Note: the PDK is modified. The flow below ran on IHP SG13G2 with a modified .lib file, in which the cells' delays, pin capacitances and power were randomly rescaled. The results are therefore not those of the original IHP SG13G2. The other PDK files (.lef, .gds, wire RC) are unchanged.

## src/rtl/bg_rle_writer_pkg.sv

```systemverilog
// bg_pkg: background geometry, RLE byte layout and writer states shared with the display path
package bg_pkg;
  localparam int BG_WIDTH = 400;
  localparam int BG_HEIGHT = 300;
  localparam int BG_PIXELS = BG_WIDTH * BG_HEIGHT;
  localparam int ADDR_W = 17;
  localparam int RUN_W = 6;
  localparam int RLE_LEN_HI = 7;
  localparam int RLE_LEN_LO = 3;
  localparam int RLE_IDX_HI = 2;
  localparam int RLE_IDX_LO = 0;
  typedef enum logic [1:0] {IDLE, ACCEPT, RUN, DONE} bg_wr_state_t;
  function automatic logic [ADDR_W-1:0] bg_addr(input logic [8:0] x, input logic [8:0] y);
    return ADDR_W'(x) + ADDR_W'(y) * ADDR_W'(BG_WIDTH);
  endfunction
endpackage

```

## src/rtl/bg_rle_writer_if.sv

```systemverilog
// bg_rle_writer_if: RLE byte stream in, background memory write port out
interface bg_rle_writer_if import bg_pkg::*; #(parameter int AW = ADDR_W);
  logic [7:0] in_data;
  logic in_valid;
  logic in_ready;
  logic wr_en;
  logic [AW-1:0] wr_address;
  logic [3:0] wr_data;
  modport master(output in_data, in_valid, input in_ready, wr_en, wr_address, wr_data);
  modport slave(input in_data, in_valid, output in_ready, wr_en, wr_address, wr_data);
endinterface

```

## src/rtl/bg_rle_writer.sv

```systemverilog
// bg_rle_writer: expands an RLE byte stream into row-major background index memory writes
module bg_rle_writer import bg_pkg::*; #(
  parameter int BG_PIXELS = bg_pkg::BG_PIXELS,
  parameter int ADDR_W = bg_pkg::ADDR_W
) (
  input logic Clk,
  input logic Reset,
  input logic start,
  bg_rle_writer_if.slave bus,
  output logic busy,
  output logic done,
  output logic overrun
);
  localparam logic [ADDR_W-1:0] LAST = ADDR_W'(BG_PIXELS - 1);
  bg_wr_state_t state_q, state_d;
  logic [ADDR_W-1:0] pix_cnt_q, pix_cnt_d;
  logic [RUN_W-1:0] run_cnt_q, run_cnt_d;
  logic [2:0] idx_q, idx_d;
  logic overrun_q, overrun_d;
  logic restart, accept, writing, last_pix;
  assign restart = (state_q == IDLE || state_q == DONE) && start;
  assign accept = state_q == ACCEPT && bus.in_valid;
  assign writing = state_q == RUN;
  assign last_pix = pix_cnt_q == LAST;
  always_ff @(posedge Clk) begin
    if (Reset) begin
      state_q <= IDLE;
      pix_cnt_q <= '0;
      run_cnt_q <= '0;
      idx_q <= '0;
      overrun_q <= 1'b0;
    end else begin
      state_q <= state_d;
      pix_cnt_q <= pix_cnt_d;
      run_cnt_q <= run_cnt_d;
      idx_q <= idx_d;
      overrun_q <= overrun_d;
    end
  end
  always_comb begin
    state_d = state_q;
    case (state_q)
      IDLE, DONE: state_d = start ? ACCEPT : state_q;
      ACCEPT: state_d = bus.in_valid ? RUN : ACCEPT;
      RUN: state_d = last_pix ? DONE : (run_cnt_q == RUN_W'(1) ? ACCEPT : RUN);
      default: state_d = IDLE;
    endcase
  end
  // the pixel counter holds at the last address so it can never wrap past the frame
  always_comb begin
    pix_cnt_d = pix_cnt_q;
    run_cnt_d = run_cnt_q;
    idx_d = idx_q;
    overrun_d = overrun_q;
    if (restart) begin
      pix_cnt_d = '0;
      run_cnt_d = '0;
      overrun_d = 1'b0;
    end
    if (accept) begin
      idx_d = bus.in_data[RLE_IDX_HI:RLE_IDX_LO];
      run_cnt_d = RUN_W'(bus.in_data[RLE_LEN_HI:RLE_LEN_LO]) + RUN_W'(1);
    end
    if (writing) begin
      pix_cnt_d = last_pix ? pix_cnt_q : pix_cnt_q + ADDR_W'(1);
      run_cnt_d = run_cnt_q - RUN_W'(1);
      overrun_d = (last_pix && run_cnt_q > RUN_W'(1)) ? 1'b1 : overrun_q;
    end
  end
  always_comb begin
    bus.in_ready = state_q == ACCEPT;
    bus.wr_en = writing;
    bus.wr_address = writing ? pix_cnt_q : '0;
    bus.wr_data = writing ? {1'b0, idx_q} : 4'h0;
    busy = state_q == ACCEPT || state_q == RUN;
    done = state_q == DONE;
    overrun = overrun_q;
  end
endmodule

```

## src/flat_wrapper.sv

```systemverilog
// flat-port wrapper written by rule: the top's interface ports become plain ports
module bg_rle_writer_flat import bg_pkg::*;
#(
  parameter int BG_PIXELS = bg_pkg::BG_PIXELS,
  parameter int ADDR_W = bg_pkg::ADDR_W
)
  (Clk, Reset, start, busy, done, overrun, bus_in_data, bus_in_valid, bus_in_ready, bus_wr_en, bus_wr_address, bus_wr_data);
  bg_rle_writer_if #(.AW(17)) bus_i ();
  input logic Clk;
  input logic Reset;
  input logic start;
  output logic busy;
  output logic done;
  output logic overrun;
  input wire logic [$bits(bus_i.in_data)-1:0] bus_in_data;
  input wire logic [$bits(bus_i.in_valid)-1:0] bus_in_valid;
  output wire logic [$bits(bus_i.in_ready)-1:0] bus_in_ready;
  output wire logic [$bits(bus_i.wr_en)-1:0] bus_wr_en;
  output wire logic [$bits(bus_i.wr_address)-1:0] bus_wr_address;
  output wire logic [$bits(bus_i.wr_data)-1:0] bus_wr_data;
  assign bus_i.in_data = bus_in_data;
  assign bus_i.in_valid = bus_in_valid;
  assign bus_in_ready = bus_i.in_ready;
  assign bus_wr_en = bus_i.wr_en;
  assign bus_wr_address = bus_i.wr_address;
  assign bus_wr_data = bus_i.wr_data;
  bg_rle_writer #(.BG_PIXELS(BG_PIXELS), .ADDR_W(ADDR_W)) u_core (.Clk(Clk), .Reset(Reset), .start(start), .bus(bus_i), .busy(busy), .done(done), .overrun(overrun));
endmodule
```

## config.mk

```make
export PLATFORM = ihp-sg13g2
export DESIGN_NAME = bg_rle_writer_flat
export DESIGN_NICKNAME = d
export VERILOG_FILES = /design/src/rtl/bg_rle_writer_pkg.sv /design/src/rtl/bg_rle_writer_if.sv /design/src/rtl/bg_rle_writer.sv /design/src/flat_wrapper.sv
export SDC_FILE = /design/constraint.sdc
export NUM_CORES = 1
export LEC_CHECK = 0
export ABC_CLOCK_PERIOD_IN_PS = 1600
export BUFFER_PORTS_ARGS = -buffer_cell sg13g2_buf_4
export CORE_ASPECT_RATIO = 0.75
export CORE_MARGIN = 24
export CORE_UTILIZATION = 56
export CTS_CLUSTER_DIAMETER = 40
export CTS_CLUSTER_SIZE = 7
export DETAILED_ROUTE_END_ITERATION = 10
export LIB_FILES = /design/modified/sg13g2_stdcell_typ_1p20V_25C.lib
export PLACE_DENSITY = 0.81
export SYNTH_ARGS = -nofsm -noshare
export SYNTH_HDL_FRONTEND = slang
export SYNTH_SLANG_ARGS = --single-unit
```

## constraint.sdc

```tcl
create_clock -name Clk -period 1.6 [get_ports Clk]
set_input_delay 0 -clock Clk [delete_from_list [all_inputs] [get_ports Clk]]
set_output_delay 0 -clock Clk [all_outputs]
set_load 0.005 [all_outputs]
```

## ihp-sg13g2_excerpts/config.mk

```make
# Some lines of ihp-sg13g2/config.mk
# The design's config.mk overrides what is set with ?=.
export DONT_USE_CELLS += \
sg13g2_lgcp_1 \
sg13g2_sighold \
sg13g2_slgcp_1 \
sg13g2_dfrbp_2
export IO_PLACER_V ?= Metal2
export IO_PLACER_H ?= Metal3
export MIN_ROUTING_LAYER    ?= Metal2
export MAX_ROUTING_LAYER    ?= Metal5
```

## ihp-sg13g2_excerpts/tech.lef

```lef
# Some lines of ihp-sg13g2/lef/sg13g2_tech.lef
LAYER Metal2
  TYPE ROUTING ;
  DIRECTION VERTICAL ;
  PITCH 0.48 ;
  WIDTH 0.20 ;
END Metal2
LAYER Metal3
  TYPE ROUTING ;
  DIRECTION HORIZONTAL ;
  PITCH 0.42 ;
  WIDTH 0.20 ;
END Metal3
LAYER Metal4
  TYPE ROUTING ;
  DIRECTION VERTICAL ;
  PITCH 0.48 ;
  WIDTH 0.20 ;
END Metal4
LAYER Metal5
  TYPE ROUTING ;
  DIRECTION HORIZONTAL ;
  PITCH 0.42 ;
  WIDTH 0.20 ;
END Metal5
# Some lines of ihp-sg13g2/lef/sg13g2_stdcell.lef
SITE CoreSite
  CLASS CORE ;
  SIZE 0.48 BY 3.78 ;
END CoreSite
```

## ihp-sg13g2_excerpts/setRC.tcl

```tcl
# Some lines of ihp-sg13g2/setRC.tcl
# Resistance in kohm and capacitance in pF, per um of wire. Final timing uses extracted values instead.
set_layer_rc -layer Metal2 -resistance 2.53519E-03 -capacitance 1.69121E-04
set_layer_rc -layer Metal3 -resistance 1.54329E-03 -capacitance 1.82832E-04
set_layer_rc -layer Metal4 -resistance 6.31424E-04 -capacitance 1.66454E-04
set_layer_rc -layer Metal5 -resistance 6.84051E-04 -capacitance 8.57431E-05
set_wire_rc -signal -resistance 2.07259E-03 -capacitance 1.73072E-04
set_wire_rc -clock -resistance 2.48603E-03 -capacitance 1.44812E-04
```

## ihp-sg13g2_excerpts/modified/cells.lib

```liberty
/* modified .lib (not the original values) */
/* Excerpt of the modified library that the flow read. It holds, for a selection of cell families,
   the type with the most instances after synthesis of run 1. It also covers part of the worst setup
   path after synthesis of run 1. Delay tables are given for some arcs of that path, cut to the rows
   and columns near its slews and loads. The other tables are samples, cut to their first index
   points. Everything else is left out. */
/* /design/modified/sg13g2_stdcell_typ_1p20V_25C.lib (modified) */
library (sg13g2_stdcell_typ_1p20V_25C) {
  delay_model : table_lookup;
  capacitive_load_unit (1,pf);
  leakage_power_unit : "1pW";
  time_unit : "1ns";
  voltage_unit : "1V";
  nom_voltage : 1.2;
  power_lut_template (POWER_7x7ds1) {
    variable_1 : input_transition_time;
    variable_2 : total_output_net_capacitance;
  }
  lu_table_template (TIMING_DELAY_7x7ds1) {
    variable_1 : input_net_transition;
    variable_2 : total_output_net_capacitance;
  }
  power_lut_template (passive_POWER_7x1ds1) {
    variable_1 : input_transition_time;
  }
  cell (sg13g2_a21oi_1) {
    area : 9.072;
    cell_leakage_power : 141.951;
    pin (Y) {
      direction : "output";
      function : "!((A1*A2)+B1)";
      timing () {
        related_pin : "A1";
        timing_sense : negative_unate;
        timing_type : combinational;
        cell_rise (TIMING_DELAY_7x7ds1) {
          index_1 ("0.0186, 0.0966, 0.174");
          index_2 ("0.001, 0.0234");
          values ( \
            "0.0417501, 0.159046", \
            "0.0646565, 0.187934", \
            "0.0771956, 0.212222" \
          );
        }
      }
      internal_power () {
        related_pin : "B1";
        rise_power (POWER_7x7ds1) {
          index_1 ("0.0186, 0.0966");
          index_2 ("0.001, 0.0234");
          values ( \
            "0.00132287, 0.00158681", \
            "0.0012878, 0.00144001" \
          );
        }
      }
    }
    pin (A1) {
      direction : "input";
      capacitance : 0.00301392;
      rise_capacitance : 0.00298592;
      fall_capacitance : 0.00304192;
    }
    pin (A2) {
      direction : "input";
      capacitance : 0.00304949;
      rise_capacitance : 0.00309582;
      fall_capacitance : 0.00300316;
    }
    pin (B1) {
      direction : "input";
      capacitance : 0.00287829;
      rise_capacitance : 0.0029488;
      fall_capacitance : 0.00280779;
    }
  }
  cell (sg13g2_and2_1) {
    area : 9.072;
    cell_leakage_power : 169.26;
    pin (X) {
      direction : "output";
      function : "(A*B)";
      timing () {
        related_pin : "A";
        timing_sense : positive_unate;
        timing_type : combinational;
        cell_rise (TIMING_DELAY_7x7ds1) {
          index_1 ("0.0186, 0.0966");
          index_2 ("0.001, 0.0234, 0.039");
          values ( \
            "0.100772, 0.205325, 0.271753", \
            "0.149701, 0.255732, 0.322045" \
          );
        }
      }
      internal_power () {
        related_pin : "B";
        rise_power (POWER_7x7ds1) {
          index_1 ("0.0186, 0.0966");
          index_2 ("0.001, 0.0234, 0.039");
          values ( \
            "0.00667488, 0.00701866, 0.00702067", \
            "0.00646429, 0.00677204, 0.00685432" \
          );
        }
      }
    }
    pin (A) {
      direction : "input";
      capacitance : 0.00361044;
      rise_capacitance : 0.00361301;
      fall_capacitance : 0.00360785;
    }
    pin (B) {
      direction : "input";
      capacitance : 0.00360129;
      rise_capacitance : 0.00367709;
      fall_capacitance : 0.00352549;
    }
  }
  cell (sg13g2_buf_1) {
    area : 7.2576;
    cell_leakage_power : 100.388;
    pin (X) {
      direction : "output";
      function : "A";
    }
    pin (A) {
      direction : "input";
      capacitance : 0.0027387;
      rise_capacitance : 0.0027742;
      fall_capacitance : 0.0027032;
    }
  }
  cell (sg13g2_buf_8) {
    area : 23.5872;
    pin (X) {
      direction : "output";
      function : "A";
      timing () {
        related_pin : "A";
        timing_sense : positive_unate;
        timing_type : combinational;
        cell_fall (TIMING_DELAY_7x7ds1) {
          index_1 ("0.0186, 0.0966, 0.174");
          index_2 ("0.001, 0.1872");
          values ( \
            "0.0516935, 0.105439", \
            "0.0821624, 0.1369", \
            "0.102448, 0.15896" \
          );
        }
      }
    }
    pin (A) {
      direction : "input";
      capacitance : 0.0103646;
      rise_capacitance : 0.0105377;
      fall_capacitance : 0.0101915;
    }
  }
  cell (sg13g2_dfrbpq_1) {
    area : 48.9888;
    cell_leakage_power : 342.046;
    pin (Q) {
      direction : "output";
      function : "IQ";
      timing () {
        related_pin : "CLK";
        timing_sense : non_unate;
        timing_type : rising_edge;
        cell_fall (TIMING_DELAY_7x7ds1) {
          index_1 ("0.0186, 0.0966");
          index_2 ("0.001, 0.0234");
          values ( \
            "0.146571, 0.198662", \
            "0.182299, 0.23451" \
          );
        }
      }
    }
    pin (CLK) {
      direction : "input";
      capacitance : 0.00351749;
      rise_capacitance : 0.00377107;
      fall_capacitance : 0.00322165;
      internal_power () {
        rise_power (passive_POWER_7x1ds1) {
          index_1 ("0.0186, 0.0966, 0.174");
          values ( \
            "0.00718042, 0.00692933, 0.00694648" \
          );
        }
      }
    }
    pin (D) {
      direction : "input";
      capacitance : 0.00180292;
      rise_capacitance : 0.0017901;
      fall_capacitance : 0.00181574;
    }
    pin (RESET_B) {
      direction : "input";
      capacitance : 0.00646006;
      rise_capacitance : 0.00647267;
      fall_capacitance : 0.00644954;
    }
    ff (IQ,IQN) {
      clear : "RESET_B'";
      clocked_on : "CLK";
      next_state : "D";
    }
  }
  cell (sg13g2_inv_1) {
    area : 5.4432;
    cell_leakage_power : 66.1534;
    pin (Y) {
      direction : "output";
      function : "!(A)";
    }
    pin (A) {
      direction : "input";
      capacitance : 0.00421515;
      rise_capacitance : 0.00429122;
      fall_capacitance : 0.00413909;
    }
  }
  cell (sg13g2_inv_2) {
    area : 7.2576;
    pin (Y) {
      direction : "output";
      function : "!(A)";
      timing () {
        related_pin : "A";
        timing_sense : negative_unate;
        timing_type : combinational;
        cell_rise (TIMING_DELAY_7x7ds1) {
          index_1 ("0.0186, 0.0966, 0.174");
          index_2 ("0.001, 0.0468");
          values ( \
            "0.0182394, 0.0859881", \
            "0.0343368, 0.12925", \
            "0.042153, 0.163307" \
          );
        }
      }
    }
    pin (A) {
      direction : "input";
      capacitance : 0.00834207;
      rise_capacitance : 0.00849131;
      fall_capacitance : 0.00819282;
    }
  }
  cell (sg13g2_mux2_1) {
    area : 18.144;
    cell_leakage_power : 145.34;
    pin (X) {
      direction : "output";
      function : "(!S*A0)+(S*A1)";
      timing () {
        related_pin : "A0";
        timing_sense : positive_unate;
        timing_type : combinational;
        cell_rise (TIMING_DELAY_7x7ds1) {
          index_1 ("0.0186, 0.0966, 0.174");
          index_2 ("0.001, 0.0234");
          values ( \
            "0.107312, 0.203237", \
            "0.155551, 0.251927", \
            "0.188377, 0.285966" \
          );
        }
      }
    }
    pin (A0) {
      direction : "input";
      capacitance : 0.00369813;
      rise_capacitance : 0.0037546;
      fall_capacitance : 0.00364165;
    }
    pin (A1) {
      direction : "input";
      capacitance : 0.00383653;
      rise_capacitance : 0.00389278;
      fall_capacitance : 0.00378029;
    }
    pin (S) {
      direction : "input";
      capacitance : 0.00671691;
      rise_capacitance : 0.00677846;
      fall_capacitance : 0.00665536;
    }
  }
  cell (sg13g2_nand2_1) {
    area : 7.2576;
    cell_leakage_power : 54.4346;
    pin (Y) {
      direction : "output";
      function : "!(A*B)";
    }
    pin (A) {
      direction : "input";
      capacitance : 0.00331882;
      rise_capacitance : 0.00336679;
      fall_capacitance : 0.00327085;
    }
    pin (B) {
      direction : "input";
      capacitance : 0.00342484;
      rise_capacitance : 0.00356043;
      fall_capacitance : 0.00328923;
    }
  }
  cell (sg13g2_nand4_1) {
    area : 10.8864;
    pin (Y) {
      direction : "output";
      function : "!(A*B*C*D)";
      timing () {
        related_pin : "B";
        timing_sense : negative_unate;
        timing_type : combinational;
        cell_fall (TIMING_DELAY_7x7ds1) {
          index_1 ("0.0186, 0.0966, 0.174");
          index_2 ("0.001, 0.0234");
          values ( \
            "0.0762088, 0.266642", \
            "0.103902, 0.300911", \
            "0.123624, 0.333407" \
          );
        }
      }
    }
    pin (A) {
      direction : "input";
      capacitance : 0.00330168;
      rise_capacitance : 0.00333784;
      fall_capacitance : 0.00326552;
    }
    pin (B) {
      direction : "input";
      capacitance : 0.00346189;
      rise_capacitance : 0.00357303;
      fall_capacitance : 0.00335074;
    }
    pin (C) {
      direction : "input";
      capacitance : 0.00348343;
      rise_capacitance : 0.00360918;
      fall_capacitance : 0.00335768;
    }
    pin (D) {
      direction : "input";
      capacitance : 0.00344924;
      rise_capacitance : 0.00358946;
      fall_capacitance : 0.00330903;
    }
  }
  cell (sg13g2_nor2_1) {
    area : 7.2576;
    cell_leakage_power : 89.5574;
    pin (Y) {
      direction : "output";
      function : "!(A+B)";
    }
    pin (A) {
      direction : "input";
      capacitance : 0.00346638;
      rise_capacitance : 0.00343389;
      fall_capacitance : 0.00349887;
    }
    pin (B) {
      direction : "input";
      capacitance : 0.00332773;
      rise_capacitance : 0.00341176;
      fall_capacitance : 0.00324369;
    }
  }
  cell (sg13g2_nor3_2) {
    area : 16.3296;
    pin (Y) {
      direction : "output";
      function : "!(A+B+C)";
      timing () {
        related_pin : "B";
        timing_sense : negative_unate;
        timing_type : combinational;
        cell_rise (TIMING_DELAY_7x7ds1) {
          index_1 ("0.0186, 0.0966, 0.174");
          index_2 ("0.001, 0.0468");
          values ( \
            "0.0828128, 0.344826", \
            "0.114232, 0.382065", \
            "0.13287, 0.415584" \
          );
        }
      }
      timing () {
        related_pin : "C";
        timing_sense : negative_unate;
        timing_type : combinational;
        cell_rise (TIMING_DELAY_7x7ds1) {
          index_1 ("0.0186, 0.0966, 0.174");
          index_2 ("0.001, 0.0468");
          values ( \
            "0.0592613, 0.324513", \
            "0.0889951, 0.362034", \
            "0.107253, 0.401213" \
          );
        }
      }
    }
    pin (A) {
      direction : "input";
      capacitance : 0.00656605;
      rise_capacitance : 0.00649106;
      fall_capacitance : 0.00664104;
    }
    pin (B) {
      direction : "input";
      capacitance : 0.00655705;
      rise_capacitance : 0.00655517;
      fall_capacitance : 0.00655892;
    }
    pin (C) {
      direction : "input";
      capacitance : 0.00635191;
      rise_capacitance : 0.00654719;
      fall_capacitance : 0.00615662;
    }
  }
  cell (sg13g2_o21ai_1) {
    area : 9.072;
    cell_leakage_power : 74.7176;
    pin (Y) {
      direction : "output";
      function : "!((A1+A2)*B1)";
      timing () {
        related_pin : "A1";
        timing_sense : negative_unate;
        timing_type : combinational;
        cell_rise (TIMING_DELAY_7x7ds1) {
          index_1 ("0.0186, 0.0966, 0.174");
          index_2 ("0.001, 0.0234, 0.039");
          values ( \
            "0.0594889, 0.199028, 0.294576", \
            "0.08486, 0.227868, 0.323668", \
            "0.101357, 0.252551, 0.348701" \
          );
        }
      }
    }
    pin (A1) {
      direction : "input";
      capacitance : 0.00472017;
      rise_capacitance : 0.00484985;
      fall_capacitance : 0.00459049;
    }
    pin (A2) {
      direction : "input";
      capacitance : 0.00467684;
      rise_capacitance : 0.00493856;
      fall_capacitance : 0.00441512;
    }
    pin (B1) {
      direction : "input";
      capacitance : 0.00449348;
      rise_capacitance : 0.00461947;
      fall_capacitance : 0.0043675;
    }
  }
  cell (sg13g2_or3_1) {
    area : 12.7008;
    cell_leakage_power : 68.2769;
    pin (X) {
      direction : "output";
      function : "(A+B+C)";
      timing () {
        related_pin : "A";
        timing_sense : positive_unate;
        timing_type : combinational;
        cell_rise (TIMING_DELAY_7x7ds1) {
          index_1 ("0.0186, 0.0966");
          index_2 ("0.001, 0.0234");
          values ( \
            "0.0619741, 0.126909", \
            "0.101224, 0.166538" \
          );
        }
      }
    }
    pin (A) {
      direction : "input";
      capacitance : 0.0031909;
      rise_capacitance : 0.00320392;
      fall_capacitance : 0.0031779;
    }
    pin (B) {
      direction : "input";
      capacitance : 0.00310898;
      rise_capacitance : 0.00315419;
      fall_capacitance : 0.00306378;
    }
    pin (C) {
      direction : "input";
      capacitance : 0.00295579;
      rise_capacitance : 0.00307425;
      fall_capacitance : 0.00283734;
    }
  }
  cell (sg13g2_tiehi) {
    area : 7.2576;
    cell_leakage_power : 41.2269;
    pin (L_HI) {
      direction : "output";
      function : "1";
    }
  }
  cell (sg13g2_xor2_1) {
    area : 14.5152;
    cell_leakage_power : 107.194;
    pin (X) {
      direction : "output";
      function : "(A^B)";
      timing () {
        related_pin : "A";
        timing_sense : non_unate;
        timing_type : combinational;
        cell_rise (TIMING_DELAY_7x7ds1) {
          index_1 ("0.0186, 0.0966, 0.174");
          index_2 ("0.001, 0.0234, 0.039");
          values ( \
            "0.0810422, 0.26312, 0.387826", \
            "0.120529, 0.308798, 0.433909", \
            "0.144693, 0.347249, 0.473408" \
          );
        }
      }
    }
    pin (A) {
      direction : "input";
      capacitance : 0.00884772;
      rise_capacitance : 0.00895302;
      fall_capacitance : 0.0087424;
    }
    pin (B) {
      direction : "input";
      capacitance : 0.00790884;
      rise_capacitance : 0.00803383;
      fall_capacitance : 0.00778385;
    }
  }
}
```

The following results are with the modified .lib, not the original.
==> Word-level counts from Yosys, hierarchy flattened <==
Cells that the tools add are included.
{ "classes": {"n_shift": 0, "mux": 16, "n_reduce_logical": 11, "n_eq_ne": 8, "n_mul": 0, "n_lt_le_gt_ge": 1, "div": 0, "add_sub_neg": 3, "n_bitwise": 0} }
{ "ops": {"columns": ["operator", "n"], "rows": [
  ["$mux 17", 4],
  ["$mux 6", 3],
  ["$add 17x1->17 const B", 1],
  ["$eq 17x17->1 const B", 1],
  ["$mux 2", 4],
  ["$add 5x1->6 const B", 1],
  ["$eq 6x1->1 const B", 1],
  ["$gt 6x1->1 const B", 1],
  ["$ne 2x2->1 const B", 3],
  ["$pmux 2 s3", 1],
  ["$sub 6x1->6 const B", 1],
  ["$eq 2x2->1 const B", 2],
  ["$reduce_and 2->1", 2],
  ["$logic_and 1x1->1", 3],
  ["$mux 1", 3],
  ["$mux 3", 1],
  ["$reduce_bool 3->1", 1],
  ["$eq 2x1->1 const B", 1],
  ["$logic_not 2->1", 1],
  ["$logic_or 1x1->1", 2],
  ["$reduce_bool 2->1", 1],
  ["$reduce_or 2->1", 1]
]} }
{ "totals": {"ram_bits": 0, "output_inout_bits": 26, "latch_bits": 0, "word_cells": 44, "n_memories": 0, "reg_bits": 29, "in_bits": 12, "romBits": 0} }

==> Logic depth before layout (Yosys ltp) <==
Gate-level depths: netlist of run 1.
{ "logic_depth": {"word_depth": 6, "ltp_mapped": 8, "depth_no_buf": 6} }

==> Worst setup path after synthesis of run 1 <==
OpenSTA, ideal clock, no wires.
{ "synth_timing": {"kind": "register to register", "from": "register u_core.state_q[0]", "to": "register u_core.state_q[0]", "path_stages_with_launch": 9, "path_slack_ns": 0.313, "path_buffers": 2, "arrival_time_ns": 1.162, "synth_period_minus_slack_ns": 1.287, "required_ns": 1.475, "setup_time_ns": 0.125, "path_cell_list": "dfrbpq_1 buf_8 nand2b_2 inv_2 nand4_1 nor3_2 buf_2 nor2_2 nor3_2"} }
{ "synth_via": {"elab_chain_cells": 3, "word_cells_on_any_way": 7, "classes_between": "eq/ne: 4; mux: 1; reduce/logical: 2"} }
{ "synth_lines": {"columns": ["element", "line_no", "text"], "rows": [
  ["start, declared", "bg_rle_writer.sv:15", "bg_wr_state_t state_q, state_d;"],
  ["start signal, assigned", "bg_rle_writer.sv:33", "state_q <= state_d;"],
  ["$eq 2x2->1 or $logic_not 2->1 (tied branches)", "bg_rle_writer.sv:42", "case (state_q)"],
  ["$reduce_or 2->1", "bg_rle_writer.sv:42", null],
  ["$pmux 2 s3 or $ne 2x2->1 (tied branches)", null, null]
]} }
Parallel ways exist; a longest one is shown, timed or not.
A chain may end at the register's enable or synchronous reset.

==> Final worst setup path of run 1 <==
{ "layout_timing": {"from": "register u_core.state_q[0]", "to": "register u_core.pix_cnt_q[14]"} }
{ "layout_via": {"elab_chain_cells": 5, "word_cells_on_any_way": 9, "classes_between": "eq/ne: 3; mux: 1; reduce/logical: 5"} }
{ "layout_lines": {"columns": ["element", "line_no", "text"], "rows": [
  ["$eq 2x2->1 or $logic_not 2->1 (tied branches)", "bg_rle_writer.sv:21", "assign restart = (state_q == IDLE || state_q == DONE) && start;"],
  ["$logic_or 1x1->1", "bg_rle_writer.sv:21", null],
  ["$logic_and 1x1->1", "bg_rle_writer.sv:21", null],
  ["$reduce_bool 2->1 (no line)", null, null],
  ["$reduce_and 2->1 (no line)", null, null],
  ["end signal, assigned", "bg_rle_writer.sv:34", "pix_cnt_q <= pix_cnt_d;"],
  ["end, declared", "bg_rle_writer.sv:16", "logic [ADDR_W-1:0] pix_cnt_q, pix_cnt_d;"]
]} }
Parallel ways exist; a longest one is shown, timed or not.

==> The excerpt's cells in the synthesized netlist of run 1 <==
{ "synth_cell_usage": {"columns": ["lib_cell", "n", "total_area_um2"], "rows": [
  ["dfrbpq_1", 29, 1420.7],
  ["and2_1", 25, 226.8],
  ["a21oi_1", 23, 208.7],
  ["o21ai_1", 19, 172.4],
  ["nand2_1", 17, 123.4],
  ["nor2_1", 14, 101.6],
  ["or3_1", 10, 127.0],
  ["buf_1", 10, 72.6],
  ["nand4_1", 9, 98.0],
  ["xor2_1", 5, 72.6],
  ["inv_1", 4, 21.8],
  ["nor3_2", 3, 49.0],
  ["mux2_1", 2, 36.3],
  ["buf_8", 1, 23.6],
  ["inv_2", 1, 7.3],
  ["tiehi", 1, 7.3],
  ["types not in the excerpt (17)", 56, 589.5],
  ["all cells", 229, 3358.3]
]} }

==> Cell delays on the worst setup path before layout of run 1 <==
OpenSTA, ideal clock, no wires.
{ "synth_launch": {"kind": "register to register", "launch_clock_arrival_ns": 0.0000} }
{ "synth_path_arcs": {"columns": ["lib_cell", "arc", "edge_in_out", "in_slew_ns", "fanout", "load_pF", "cell_delay_ns", "out_arrival_ns"], "rows": [
  ["dfrbpq_1", "CLK->Q", "rise->fall", 0.0000, 1, 0.0102, 0.1594, 0.1594],
  ["buf_8", "A->X", "fall->fall", 0.0388, 8, 0.0331, 0.0689, 0.2283],
  ["nand2b_2", "A_N->Y", "fall->fall", 0.0234, 7, 0.0318, 0.1676, 0.3958],
  ["inv_2", "A->Y", "fall->rise", 0.1154, 5, 0.0166, 0.0708, 0.4666],
  ["nand4_1", "B->Y", "rise->fall", 0.0582, 2, 0.0095, 0.1640, 0.6307],
  ["nor3_2", "C->Y", "fall->rise", 0.1570, 6, 0.0196, 0.2206, 0.8513],
  ["buf_2", "A->X", "rise->rise", 0.2197, 10, 0.0355, 0.1507, 1.0020],
  ["nor2_2", "A->Y", "rise->fall", 0.0706, 1, 0.0066, 0.0638, 1.0658],
  ["nor3_2", "B->Y", "fall->rise", 0.0415, 1, 0.0018, 0.0966, 1.1624]
]} }
{ "synth_path_end": {"arrival_time_ns": 1.1624, "required_ns": 1.4752, "path_slack_ns": 0.3128} }

The following results are with the modified .lib, not the original.
==> results of run 1 <==
[stage by stage]
step,cells,cell area (um^2),utilization [%]
detailed placement,298,4100,71.4
CTS,314,4310,75.1
global placement,298,4100,71.4
finish,314,4310,75.1
floorplan,257,3560,-
global route,314,4310,75.1
[synthesized netlist by cell type, drive strengths merged]
cell type	n	area, um^2
nand3	12	109
xor2	5	72.6
nand2b	8	78.0
and2	25	227
mux2	2	36.3
and3	1	12.7
a221oi	2	29.0
tielo	1	7.26
tiehi	1	7.26
inv	5	29.0
dfrbpq	29	1420
nor2	15	112
a22oi	4	43.4
or3	10	127
nand2	17	123
nand4	9	98.0
xnor2	4	58.1
nor3	10	112
nor2b	7	63.5
a21oi	23	209
a21o	1	12.7
or4	1	14.5
nor4	4	54.4
buf	14	129
o21ai	19	172
[layout make-up]
class	instances	share of cell area (%)
Clock buffer	9	3.03
Multi-Input combinational cell	179	41.0
Sequential cell	29	33.0
Clock inverter	3	0.379
Timing Repair Buffer	59	16.9
Inverter	5	0.674
Tie cell	30	5.05
[state kept, by name (all words and copies together), names as in the netlist]
name,cells
u_core.idx_q,3
u_core.run_cnt_q,6
u_core.overrun,1
u_core.state_q,2
u_core.pix_cnt_q,17
[metal layers]
layer   vias to the layer above  share of wire [%]
Metal5                        -                  0
Metal4                        0                3.7
Metal3                       54                 45
Metal2                      795                 52
Metal1                      964                  -
[worst register-to-register path, delay by kind of cell (launching register included)]
| family | cells | stage delay [ps] |
|---|---|---|
| buffers and inverters | 2 | 240 |
| flip-flops | 1 | 220 |
| AND/OR/NAND/NOR | 5 | 880 |
[worst max path at each step]
stage | from | to | cells after the start
after global placement | u_core.state_q[0]$_SDFFE_PP0P_ | u_core.pix_cnt_q[14]$_SDFFE_PP0P_ | 7
after global routing | u_core.state_q[0]$_SDFFE_PP0P_ | u_core.pix_cnt_q[15]$_SDFFE_PP0P_ | 7
after detailed placement | u_core.pix_cnt_q[1]$_SDFFE_PP0P_ | u_core.pix_cnt_q[14]$_SDFFE_PP0P_ | 6
after floorplan | u_core.state_q[0]$_SDFFE_PP0P_ | u_core.state_q[0]$_SDFFE_PP0P_ | 8
final | u_core.state_q[0]$_SDFFE_PP0P_ | u_core.pix_cnt_q[14]$_SDFFE_PP0P_ | 7
after CTS | u_core.state_q[0]$_SDFFE_PP0P_ | u_core.pix_cnt_q[14]$_SDFFE_PP0P_ | 7
[timing repair]
| item | CTS | global route |
|---|---|---|
| hold buffers | 4 | 0 |
| setup buffers | 0 | 0 |
| endpoints found under the hold margin | 8 | 0 |
[power by group]
group,switching (W),internal (W),total [W]
logic,0.000129,0.0000604,0.000189
registers,0.0000147,0.000658,0.000672
clock network,0.000208,0.000153,0.000361
total,0.000351,0.000871,0.00122
[kinds of logic after synthesis]
logic type / count (synthesis) / share of synthesized area (%)
AOI/OAI and AO/OA: 49 / 13.9
xor gates and xnor gates: 9 / 3.89
buffers and inverters: 19 / 4.70
DFF: 29 / 42.3
muxes: 2 / 1.08
other: 2 / 0.432
and+or+nand+nor: 119 / 33.7
==> reports/summary.txt, run 1 <==
Outcome - completed
Drt pass-1 iters - 4
Die H - 115 um
Vias per cell - 5.77
Worst reg2reg startpoint - u_core.state_q[0]$_SDFFE_PP0P_
RSZ-0062 raised after global routing - no
GRT Util Overall - 6.53%
Yosys reg bits - 29
Mean routed wirelength per cell - 22.3 um
CTS tree - done
WL Metal2 - 3620 um
Startpoint class of the critical path - flop
GR Util Metal3 - 9.97%
Crit path required time - 1650 ps
Skew-Pair Late Insertion Delay - 190 ps
Sequential cell area - 1420 um^2
Synth Cell Area - 3360 um^2
Final net count - 325
Max Freq - 685 MHz
Yosys Warn Count - 1
I/O Buffers - 36
Largest net degree at the start of global routing - 9
GR Util Metal4 - 0%
CP cell instances - nand2b_2, inv_2, nand4_1, nor3_2, buf_2, nor3_1, nor3_1
Peak supply drop - 0.00179 V
Clk buf depth - 2
Critical Path AT - 1510 ps
GRT overflow - 0
Initial Util - 58.5%
Total negative slack - 0 ps
Metal3 WL - 3130 um
Clk_skew - 6.03 ps
Fin crit period - 1460 ps
Yosys cell types - 33
Min-delay worst type - in2reg
Layout area overhead - 28.3%
PD cells - 284 nW/um^2
CTS Buf Count - 9
Leak Pwr - 86.0 nW
# setup viols final - 0
Most common library cell in the layout ignoring fill and taps - buf_4
Most frequent cells in the layout - buf_4 (45), dfrbpq_1 (29), tiehi (29), and2_1 (25), a21oi_1 (23)
Hold Startpoint - start
CP max FO - 8
Share of layout cells above drive strength 1 - 16.9%
Metal2 Use GR - 17.3%
Pre-CTS WS - 183 ps
CP max stage delay - 260 ps
CTS clk-pin slew, worst paths - 40 ps
Fillcell total - 292
Worst slew pin tran - 323 ps
# clock sinks - 29
Relative slew margins - 87.1%
Vias in the first global route - 1,853
ANT nets after route - 0
CP dominant cell by count - nor3_1
Total wire length - 7010 um
Syn Area/Cell - 14.7 um^2
Full die area - 15,800 um^2
Hold slack - 77.6 ps
Global-route wire length before repair - 11,400 um
R2r worst-path depth - 7
Initial drt markers - 89
Slack of the critical path - 139 ps
Kind of critical path - reg2reg
Core box area - 5740 um^2
Final period util - 91.3%
Gpl congestion - 0.493
Initial antenna violation count - 0
Residual DRC - 0
Via count - 1,813
Slowest-stage cell, CP - nor3_2
Metal4 WL post-DR - 262 um
Die Wd - 137 um
CP endpoint kind - flop
Total power - 0.00122 W
CTS Root Buffer Type - buf_4
R2R setup slack - 140 ps
Num ports - 38
Post-CTS Resized - 0
Final Slew Violations - 0
Final hold vios - 0
Hold worst-path end - u_core.state_q[1]$_SDFFE_PP0P_
Multi-input combinational cell area - 1770 um^2
Top Family by Delay on Critical Path - simple AND/OR/NAND/NOR gates
Ant diodes - 0
H-tree levels - 3
Seq/Total Area, Yosys - 42.3%
DP Wirelength - 5520 um
Post-synthesis cell count - 229
Hold Crit Depth - 3
Maxcap violations - 0
Rows - 17
Reg2reg end - u_core.pix_cnt_q[14]$_SDFFE_PP0P_
Crit path buf inv count - 2
Max-fanout violation count - 0
Tap Cells - 0
Busiest layer in global routing - Metal2
No activity file was read; power rests on OpenSTA's default activity.
==> run 2: changes to the inputs <==
- CORE_UTILIZATION: 56 -> 58
- CTS_BUF_LIST: unset -> sg13g2_buf_8
- PLACE_DENSITY: 0.81 -> 0.84
- SLEW_MARGIN: unset -> 20
The following results are with the modified .lib, not the original.
==> run 2 against run 1 <==
Cell area about the same. Total power grew 16%. Sequential power is 0.7% higher. Hold slack worse by 64 ps. Clock skew is 4.4 ps lower. Global-route usage is 0.075 points higher. Clock power grew 54%. Critical path depth stayed put. Worst setup slack gained 0.83 ps. Flip-flop and latch count unchanged. Die area shrank 2.1%. Register-to-register slack about the same.
==> reports/summary.txt, run 2 (synthesized netlist as in run 1, its figures left out) <==
Slowest-stage cell, CP - and2_1
Num ports - 38
Peak supply drop - 0.00345 V
CTS tree - done
Gpl congestion - 0.486
H-tree levels - 3
Hold Crit Depth - 3
Worst reg2reg startpoint - u_core.pix_cnt_q[1]$_SDFFE_PP0P_
Cell Int Power - 0.00102 W
P_sw - 0.000399 W
Die Wd - 136 um
Most common library cell in the layout ignoring fill and taps - buf_4
Initial antenna violation count - 0
Ant diodes - 0
CTS Buf Count - 9
CP dominant cell by count - buf_1
Rows - 16
Max-fanout violation count - 0
Maxcap violations - 0
Clk buf depth - 2
Startpoint class of the critical path - flop
Reg2reg end - u_core.pix_cnt_q[2]$_SDFFE_PP0P_
Hold worst-path end - u_core.idx_q[2]$_SDFFE_PP0P_
CP max FO - 8
Final Slew Violations - 0
Hold Startpoint - bus_in_data[2]
Layout area overhead - 28.3%
R2R setup slack - 140 ps
Global-route wire length before repair - 11,200 um
CP Depth - 7
Final net count - 318
Biggest register - u_core.pix_cnt_q
# setup viols final - 0
Max Freq - 685 MHz
Hold slack - 13.4 ps
Crit path buf inv count - 2
Total wire length - 7050 um
Comb power frac - 12.9%
Kind of critical path - reg2reg
Vias per cell - 5.80
Largest net degree at the start of global routing - 9
Via count - 1,781
Leak Pwr - 73.3 nW
Sequential Power Share - 47.8%
Post-CTS Resized - 0
Core box area - 5310 um^2
Most frequent cells in the layout - buf_4 (36), dfrbpq_1 (29), tiehi (29), and2_1 (25), a21oi_1 (23)
Post-CTS setup buffer count - 0
GRT Util Overall - 6.60%
Final Util - 81.1%
ANT nets after route - 0
CP endpoint kind - flop
Fin crit period - 1460 ps
Outcome - completed
PD cells - 329 nW/um^2
Biggest regs - u_core.pix_cnt_q: 17 flops, u_core.run_cnt_q: 6 flops, u_core.idx_q: 3 flops
Worst slew pin tran - 331 ps
Share of layout cells above drive strength 1 - 16.9%
Skew-Pair Late Insertion Delay - 140 ps
CP max stage delay - 280 ps
Die H - 114 um
R2r worst-path depth - 7
Tap Cells - 0
DP Wirelength - 5460 um
Full die area - 15,500 um^2
# clock sinks - 29
I/O Buffers - 36
Vias in the first global route - 1,828
Top Family by Delay on Critical Path - simple AND/OR/NAND/NOR gates
Relative slew margins - 86.8%
Clk_skew - 1.61 ps
Min-delay worst type - in2reg
CTS clk-pin slew, worst paths - 20 ps
CP cell instances - and2_1, nand3_1, nor3_2, buf_1, buf_1, or3_1, a21oi_1
Critical Path AT - 1480 ps
RSZ-0062 raised after global routing - no
Initial drt markers - 80
Residual DRC - 0
Crit path required time - 1620 ps
Clock Power Share - 39.3%
Initial Util - 63.2%
CTS Root Buffer Type - buf_8
Final hold vios - 0
Post-CTS Hold Fix Bufs - 1
Total negative slack - 0 ps
GRT overflow - 0
Drt pass-1 iters - 4
Mean routed wirelength per cell - 23.0 um
Number of flip-flops in the largest register - 17
Switching share of power - 28.2%
Final period util - 91.2%
==> run 2: per-layer routing <==
metal	up-vias	track usage, %	wire length [um]
Metal2	792	16.1	3650
Metal3	44	10.9	3180
Metal1	945	-	-
Metal5	-	0	0
Metal4	0	0	208
==> run 2: how the worst max path moves through the flow <==
stage	start	to	slack (ps)
final	u_core.pix_cnt_q[1]$_SDFFE_PP0P_	u_core.pix_cnt_q[2]$_SDFFE_PP0P_	140
after global routing	u_core.pix_cnt_q[1]$_SDFFE_PP0P_	u_core.pix_cnt_q[14]$_SDFFE_PP0P_	20
after CTS	u_core.pix_cnt_q[1]$_SDFFE_PP0P_	u_core.pix_cnt_q[3]$_SDFFE_PP0P_	160
after global placement	u_core.pix_cnt_q[1]$_SDFFE_PP0P_	u_core.pix_cnt_q[4]$_SDFFE_PP0P_	220
after detailed placement	u_core.state_q[0]$_SDFFE_PP0P_	u_core.pix_cnt_q[3]$_SDFFE_PP0P_	170
after floorplan	u_core.state_q[0]$_SDFFE_PP0P_	u_core.state_q[0]$_SDFFE_PP0P_	310
==> run 2: cell type report <==
type	instances	area, um^2
Fill cell	221	1000
Clock inverter	3	16.3
Multi-Input combinational cell	179	1770
Clock buffer	9	212
Tie cell	30	218
Sequential cell	29	1420
Timing Repair Buffer	52	648
Inverter	5	29.0
==> run 2: stage by stage <==
step / total power [W] / instances / area [um^2] / worst slack, ps
3_5_place_dp: 0.000856 / 294 / 4060 / 173
5_1_grt: 0.00149 / 307 / 4310 / 24.7
4_1_cts: 0.00142 / 307 / 4310 / 156
2_1_floorplan: 0.000801 / 257 / 3560 / 313
6_report: 0.00142 / 307 / 4310 / 140
3_3_place_gp: 0.000850 / 294 / 4060 / 220
==> run 2: power groups by stage <==
| stage | Sequential, W | Clock, W | Combinational, W |
|---|---|---|---|
| final | 0.000677 | 0.000557 | 0.000183 |
| after global routing | 0.000679 | 0.000600 | 0.000207 |
| after CTS | 0.000676 | 0.000564 | 0.000180 |
| after detailed placement | 0.000680 | 0 | 0.000176 |
| after global placement | 0.000679 | 0 | 0.000171 |
| after floorplan | 0.000673 | 0 | 0.000127 |
==> run 2: worst reg2reg max path, stage by stage, from the launching register on <==
cell and delay [ps]:
dfrbpq_1 210, and2_1 280, nand3_1 210, nor3_2 180, buf_1 120, buf_1 160, or3_1 120, a21oi_1 50
